## config.mk

```make
export PLATFORM = ihp-sg13g2
export DESIGN_NAME = imem_loader
export DESIGN_NICKNAME = d
export VERILOG_FILES = /design/src/rtl/imem_loader.sv
export SDC_FILE = /design/constraint.sdc
export NUM_CORES = 1
export LEC_CHECK = 0
export BUFFER_PORTS_ARGS = -buffer_cell sg13g2_buf_4
export CORE_MARGIN = 35
export CORE_UTILIZATION = 45
export DETAILED_ROUTE_END_ITERATION = 8
export PLACE_DENSITY = 0.66
export SETUP_SLACK_MARGIN = 0.2
export SLEW_MARGIN = 20
export SYNTH_ARGS = -nofsm -noshare
export SYNTH_HDL_FRONTEND = slang
export SYNTH_SLANG_ARGS = --single-unit
```

## constraint.sdc

```tcl
create_clock -name clk -period 3.7 [get_ports clk]
set_input_delay 0.555 -clock clk [delete_from_list [all_inputs] [get_ports clk]]
set_output_delay 0.555 -clock clk [all_outputs]
set_load 0.02 [all_outputs]
```

## src/rtl/imem_loader.sv

```systemverilog
// Byte-stream loader for the instruction memory: packs bytes little-endian into
// WIDTH-bit words, writes them from address 0 and holds the core in reset until done.
module imem_loader #(
  parameter int WIDTH  = 32,
  parameter int ADDR_W = 8
) (
  input  logic              clk,
  input  logic              rst,
  input  logic              start,
  input  logic              s_valid,
  input  logic [7:0]        s_data,
  input  logic              s_last,
  output logic              s_ready,
  output logic              imem_we,
  output logic [ADDR_W-1:0] imem_addr,
  output logic [WIDTH-1:0]  imem_wdata,
  output logic              core_rst,
  output logic              done,
  output logic              err,
  output logic [ADDR_W:0]   word_count
);

  localparam int BYTES = WIDTH / 8;
  localparam int BI_W  = (BYTES > 1) ? $clog2(BYTES) : 1;
  localparam logic [BI_W-1:0]   LAST_BYTE = BI_W'(BYTES - 1);
  localparam logic [ADDR_W-1:0] LAST_WORD = '1;

  typedef enum logic [2:0] {
    S_IDLE,
    S_LOAD,
    S_WRITE,
    S_DONE,
    S_ERROR
  } state_t;

  state_t            state_q, state_d;
  logic [BI_W-1:0]   byte_idx_q;
  logic [ADDR_W-1:0] word_idx_q;
  logic [WIDTH-1:0]  asm_q, asm_d;
  logic              last_q;
  logic              accept;
  logic              word_end;

  assign accept   = s_valid && s_ready && (state_q == S_LOAD);
  assign word_end = accept && ((byte_idx_q == LAST_BYTE) || s_last);

  // Assembly register with the byte accepted this cycle already merged in, so
  // the write data can be captured on the same edge that takes the last byte.
  always_comb begin
    asm_d = asm_q;
    for (int k = 0; k < BYTES; k++) begin
      if (accept && (byte_idx_q == BI_W'(k))) asm_d[8*k +: 8] = s_data;
    end
  end

  always_ff @(posedge clk or posedge rst) begin
    if (rst) state_q <= S_IDLE;
    else     state_q <= state_d;
  end

  // NOTE: every signal written in an always_comb gets a default first, so no path
  // through the case leaves it unassigned and no latch is inferred.
  always_comb begin
    state_d = state_q;
    case (state_q)
      S_IDLE, S_DONE, S_ERROR: if (start) state_d = S_LOAD;
      S_LOAD:                  if (word_end) state_d = S_WRITE;
      S_WRITE: begin
        if (last_q)                        state_d = S_DONE;
        else if (word_idx_q == LAST_WORD) state_d = S_ERROR;
        else                               state_d = S_LOAD;
      end
      default:                 state_d = S_IDLE;
    endcase
  end

  // NOTE: sequential state uses non-blocking assignments only, so every flop
  // samples the pre-edge values regardless of statement order.
  always_ff @(posedge clk or posedge rst) begin
    if (rst) begin
      s_ready    <= 1'b0;
      imem_we    <= 1'b0;
      imem_addr  <= '0;
      imem_wdata <= '0;
      core_rst   <= 1'b1;
      done       <= 1'b0;
      err        <= 1'b0;
      word_count <= '0;
      byte_idx_q <= '0;
      word_idx_q <= '0;
      asm_q      <= '0;
      last_q     <= 1'b0;
    end else begin
      // Status outputs are registered copies of the next state.
      s_ready  <= (state_d == S_LOAD);
      imem_we  <= (state_d == S_WRITE);
      done     <= (state_d == S_DONE);
      err      <= (state_d == S_ERROR);
      core_rst <= (state_d != S_DONE);

      case (state_q)
        S_IDLE, S_DONE, S_ERROR: begin
          if (start) begin
            byte_idx_q <= '0;
            word_idx_q <= '0;
            word_count <= '0;
            asm_q      <= '0;
            last_q     <= 1'b0;
          end
        end
        S_LOAD: begin
          if (word_end) begin
            imem_addr  <= word_idx_q;
            imem_wdata <= asm_d;
            word_count <= word_count + (ADDR_W+1)'(1);
            last_q     <= s_last;
            byte_idx_q <= '0;
            asm_q      <= '0;
          end else if (accept) begin
            byte_idx_q <= byte_idx_q + BI_W'(1);
            asm_q      <= asm_d;
          end
        end
        S_WRITE: begin
          if (!last_q && (word_idx_q != LAST_WORD)) word_idx_q <= word_idx_q + ADDR_W'(1);
        end
        default: ;
      endcase
    end
  end

endmodule

```

# After elaboration in Yosys (flattened, before gate mapping)
# Cells that the tools add are included.
# word_totals
ff_bits	100
input_bits	13
output_inout_bits	54
elab_cells	79
# classes
add_sub_neg	3
n_eq_ne	18
mux	26
reduce_logical	19
# op_table
operator	count
$mux 32	3
$pmux 32 s2	1
$mux 8	6
$mux 9	2
$pmux 9 s2	1
$pmux 8 s2	1
$eq 3x2->1 const B	4
$mux 3	4
$add 9x1->9 const B	1
$pmux 3 s3	1
$reduce_and 3->1	3
$add 8x1->8 const B	1
$eq 8x8->1 const B	1
$logic_and 1x1->1	8
$ne 8x8->1 const B	1
$eq 3x1->1 const B	2
$eq 3x3->1 const B	2
$mux 2	3
$ne 2x2->1 const B	3
$eq 2x2->1 const B	2
$pmux 2 s2	1
$reduce_bool 2->1	2
$logic_not 3->1	1
$ne 3x2->1 const B	1
other kinds (10)	11

# Longest topological paths before layout
# logic_depth
depth_word	7
mapped_depth	10
depth_no_buf	5

# Worst setup path before layout
# Ideal clock, no wire load.
# synth_timing
path_kind	input to register
start	input port s_valid
end	register word_count[8]
setup_ns	0.122
t_arrival_ns	1.270
required_time_ns	3.578
path_slack_ns	2.308
cell_stages	5
path_buffers	1
path_cell_list	nand3b_1 -> or3_1 -> buf_4 -> nor4_1 -> mux2_1
# synth_via
elab_chain_len	5
# synth_lines
item	line_no	text
start: declaration	10	input logic s_valid,
$logic_and 1x1->1 (2 in a row)	44	assign accept = s_valid && s_ready && (state_q == S_LOAD);
$logic_and 1x1->1	45	assign word_end = accept && ((byte_idx_q == LAST_BYTE) || s_last);
$ne 2x2->1 (no source line)	-	
$reduce_and 3->1 (no source line)	-	
end signal: assignment	115	word_count <= word_count + (ADDR_W+1)'(1);
end: declaration	20	output logic [ADDR_W:0] word_count
# No other way between the ends.
# A chain may end at the register's enable or synchronous reset.

==> flow_metrics.env <==
export IMPL_nWellTaps=0
export IMPL_synth_ff_type="dfrbpq_1"
export IMPL_r2r_cells=8
export IMPL_cts_sinks=99
export IMPL_start_util=0.4612
export IMPL_stdcell_count=586
export IMPL_grt_pass1_wl_mm=26.13
export IMPL_netlist_area_um2=8705
export IMPL_routed_top_layer="Metal4"
export IMPL_io_pins=67
export IMPL_synth_most_common_cell="dfrbpq_1"
export IMPL_path_class="flip-flop to flip-flop"
export IMPL_num_vias=3746
export IMPL_io_buffers=66
export IMPL_grt_max_degree=17
export IMPL_holdBufCountCts=0
export IMPL_start_kind="flip-flop"
export IMPL_synthCells=490
export IMPL_finalMaxSlewViolations=0
export IMPL_cts_tree="done"
export IMPL_outcome="complete, but fails checks"
export IMPL_intPower_mw=2.984
export IMPL_wl_metal3_mm=7.124
export IMPL_clk_path_buf_depth=2
export IMPL_fmax_mhz=581.6
export IMPL_ys_top_cells_by_count="dfrbpq_1 (99), o21ai_1 (49), nand2_1 (44)"
export IMPL_setup_viol=0
export IMPL_r2r_setup_slack_ns=1.98
export IMPL_fin_crit_sh=0.4647
export IMPL_p_comb_frac=0.254
export IMPL_dieArea_um2=43720
export IMPL_drt_iter0_drc=188
export IMPL_power_density_nw_per_um2=388.6
export IMPL_htreeDepth=4
export IMPL_ant_nets=0
export IMPL_ys_seq_elements=99
export IMPL_synth_cell_types=31
export IMPL_drt_metal2_wl_mm=9.351
export IMPL_worst_slew_pin_slew_ns=0.2819
export IMPL_path_clk_slew_ns=0.03
export IMPL_placed_area_um2=9500
export IMPL_required_ns=3.86
export IMPL_cts_resized=0
export IMPL_drc=0
export IMPL_seq_power_share=0.501
export IMPL_violations="max-fanout violations"
export IMPL_cts_buffers=17
export IMPL_rsz0062_at_grt="no"
export IMPL_whs_ns=0.2744
export IMPL_die_y_um=209.1
export IMPL_endpoint_kind="flip-flop"
export IMPL_p_sw_mw=1.026
export IMPL_yosys_top_cells_area="dfrbpq_1 (56%), o21ai_1 (5.1%), a21o_1 (4.4%)"
export IMPL_min_to="asm_q[31]$_DFFE_PP0P_"
export IMPL_syn_nets=503
export IMPL_syn_area_per_cell_um2=17.77
export IMPL_firstDrtPassIters=4
export IMPL_p_sw_frac=0.2558
export IMPL_ir_drop_mv=4.852
export IMPL_yosysSeqAreaShare=0.5572
export IMPL_holdCritPathClass="flip-flop to flip-flop"
export IMPL_coreArea_um2=18880
export IMPL_fin_skew_ns=0.007857
export IMPL_worstPathMaxFanout=8
export IMPL_routed_wl_metal4_um=389
export IMPL_min_delay_start="asm_q[31]$_DFFE_PP0P_"
export IMPL_die_w_um=209.1
export IMPL_antenna_found_initial=0
export IMPL_slew_limit_headroom=0.8876
export IMPL_setup_tns_ns=0
export IMPL_cts_setup_buffers=0
export IMPL_rr_endpoint="imem_wdata[18]$_DFFE_PP0P_"
export IMPL_p_leak_nw=607.7
export IMPL_gp_congestion=0.5151
export IMPL_row_count=36
export IMPL_drt_total_wl_mm=16.87
export IMPL_syn_to_final_growth_pct=18.55
export IMPL_detail_route_vias_per_cell=6.392
export IMPL_yosysTopAreaCell="dfrbpq_1"
export IMPL_cts_root_buf="buf_8"
export IMPL_wl_per_cell_um=28.78
export IMPL_worstReg2RegStart="err$_DFF_PP0_"
export IMPL_critPathArrivalTime_ns=1.88
export IMPL_pwr_share_clk=0.244
export IMPL_nets=588
export IMPL_grt_pass1_vias=3735
export IMPL_grt_util_all_layers=0.05165
export IMPL_ys_warn_count=1
export IMPL_clock_latency_ns=0.30
export IMPL_drive_gt1_frac=0.1502
export IMPL_diodes=0
export IMPL_fillers=1017
export IMPL_period_minus_slack_ns=1.719
export IMPL_hold_viol=0
export IMPL_hpwl_mm=13.13
export IMPL_overflow=0
export IMPL_drv_fanout=1
export IMPL_dp_cells=556
export IMPL_synth_top_cell_area_share=0.5572
export IMPL_total_power_mw=4.010
export IMPL_holdPathStages=1
export IMPL_design_area_um2=10320
export IMPL_cap_violations=0
==> per-stage QoR <==
stage               utilization  setup slack, ns
floorplan                     -            1.232
global placement         0.5033            1.741
detailed placement       0.5033            1.679
CTS                      0.5467            1.953
global route             0.5467            1.819
finish                   0.5467            1.981
==> how the worst max path moves through the flow <==
stage / from / endpoint
after floorplan: rst / asm_q[0]$_DFFE_PP0P_
after detailed placement: s_valid / imem_wdata[15]$_DFFE_PP0P_
after global routing: err$_DFF_PP0_ / imem_wdata[18]$_DFFE_PP0P_
final: err$_DFF_PP0_ / imem_wdata[18]$_DFFE_PP0P_
after CTS: err$_DFF_PP0_ / imem_wdata[18]$_DFFE_PP0P_
after global placement: s_valid / imem_wdata[13]$_DFFE_PP0P_
==> critical path, cell delays in order (launching register included) <==
cell and delay (ns):
dfrbpq_1 0.22, nand2b_1 0.17, or3_1 0.30, buf_1 0.22, buf_1 0.18, buf_1 0.18, buf_1 0.18, nand2_1 0.08
o21ai_1 0.04
==> cell usage in the layout, fill, tap and decap left out, types with 21 or more instances in the layout <==
cell type,instances
buf_1,44
inv_1,34
a22oi_1,31
a21oi_1,38
nor2_1,34
o21ai_1,49
dfrbpq_1,99
and2_1,34
buf_4,66
mux2_1,21
a21o_1,30
nand2_1,44
==> power groups by stage <==
| stage | Sequential [mW] | Combinational, mW | Clock (mW) |
|---|---|---|---|
| after floorplan | 2.08 | 0.616 | 0 |
| after global placement | 2.02 | 1.02 | 0 |
| after detailed placement | 2.03 | 1.04 | 0 |
| after CTS | 2.01 | 1.04 | 0.996 |
| after global routing | 2.04 | 1.13 | 1.03 |
| final | 2.01 | 1.02 | 0.979 |
==> cells by family (layout without fill, tap and decap cells) <==
group                     Yosys count  in the layout  share of synthesized area
DFF                                99             99                     0.5572
buffers and inverters              66            162                    0.07066
xor gates and xnor gates            1              1                   0.001668
and+or+nand+nor                   154            154                     0.1520
muxes                              21             21                    0.04377
AOI/OAI and AO/OA                 149            149                     0.1748
==> sequential cells by signal, summed over array words and instances, names as in the netlist <==
signal and cells:
asm_q 32, imem_wdata 32, word_count 9, imem_addr 8, word_idx_q 8, byte_idx_q 2, state_q 2, core_rst 1
done 1, err 1, imem_we 1, last_q 1, s_ready 1
==> layout make-up <==
cell class	count	area (um^2)	area share
Clock buffer	17	749.3	0.07261
Sequential cell	99	4850	0.4699
Timing Repair Buffer	110	1277	0.1238
Clock inverter	13	70.76	0.006857
Multi-Input combinational cell	325	3241	0.3140
Inverter	22	132.5	0.01283
==> per-layer routing <==
layer | vias to the layer above | global-route usage
Metal5 | - | 0
Metal4 | 0 | 0.0002925
Metal3 | 77 | 0.07829
Metal2 | 1728 | 0.1338
Metal1 | 1941 | -
No activity file was read; power rests on OpenSTA's default activity.
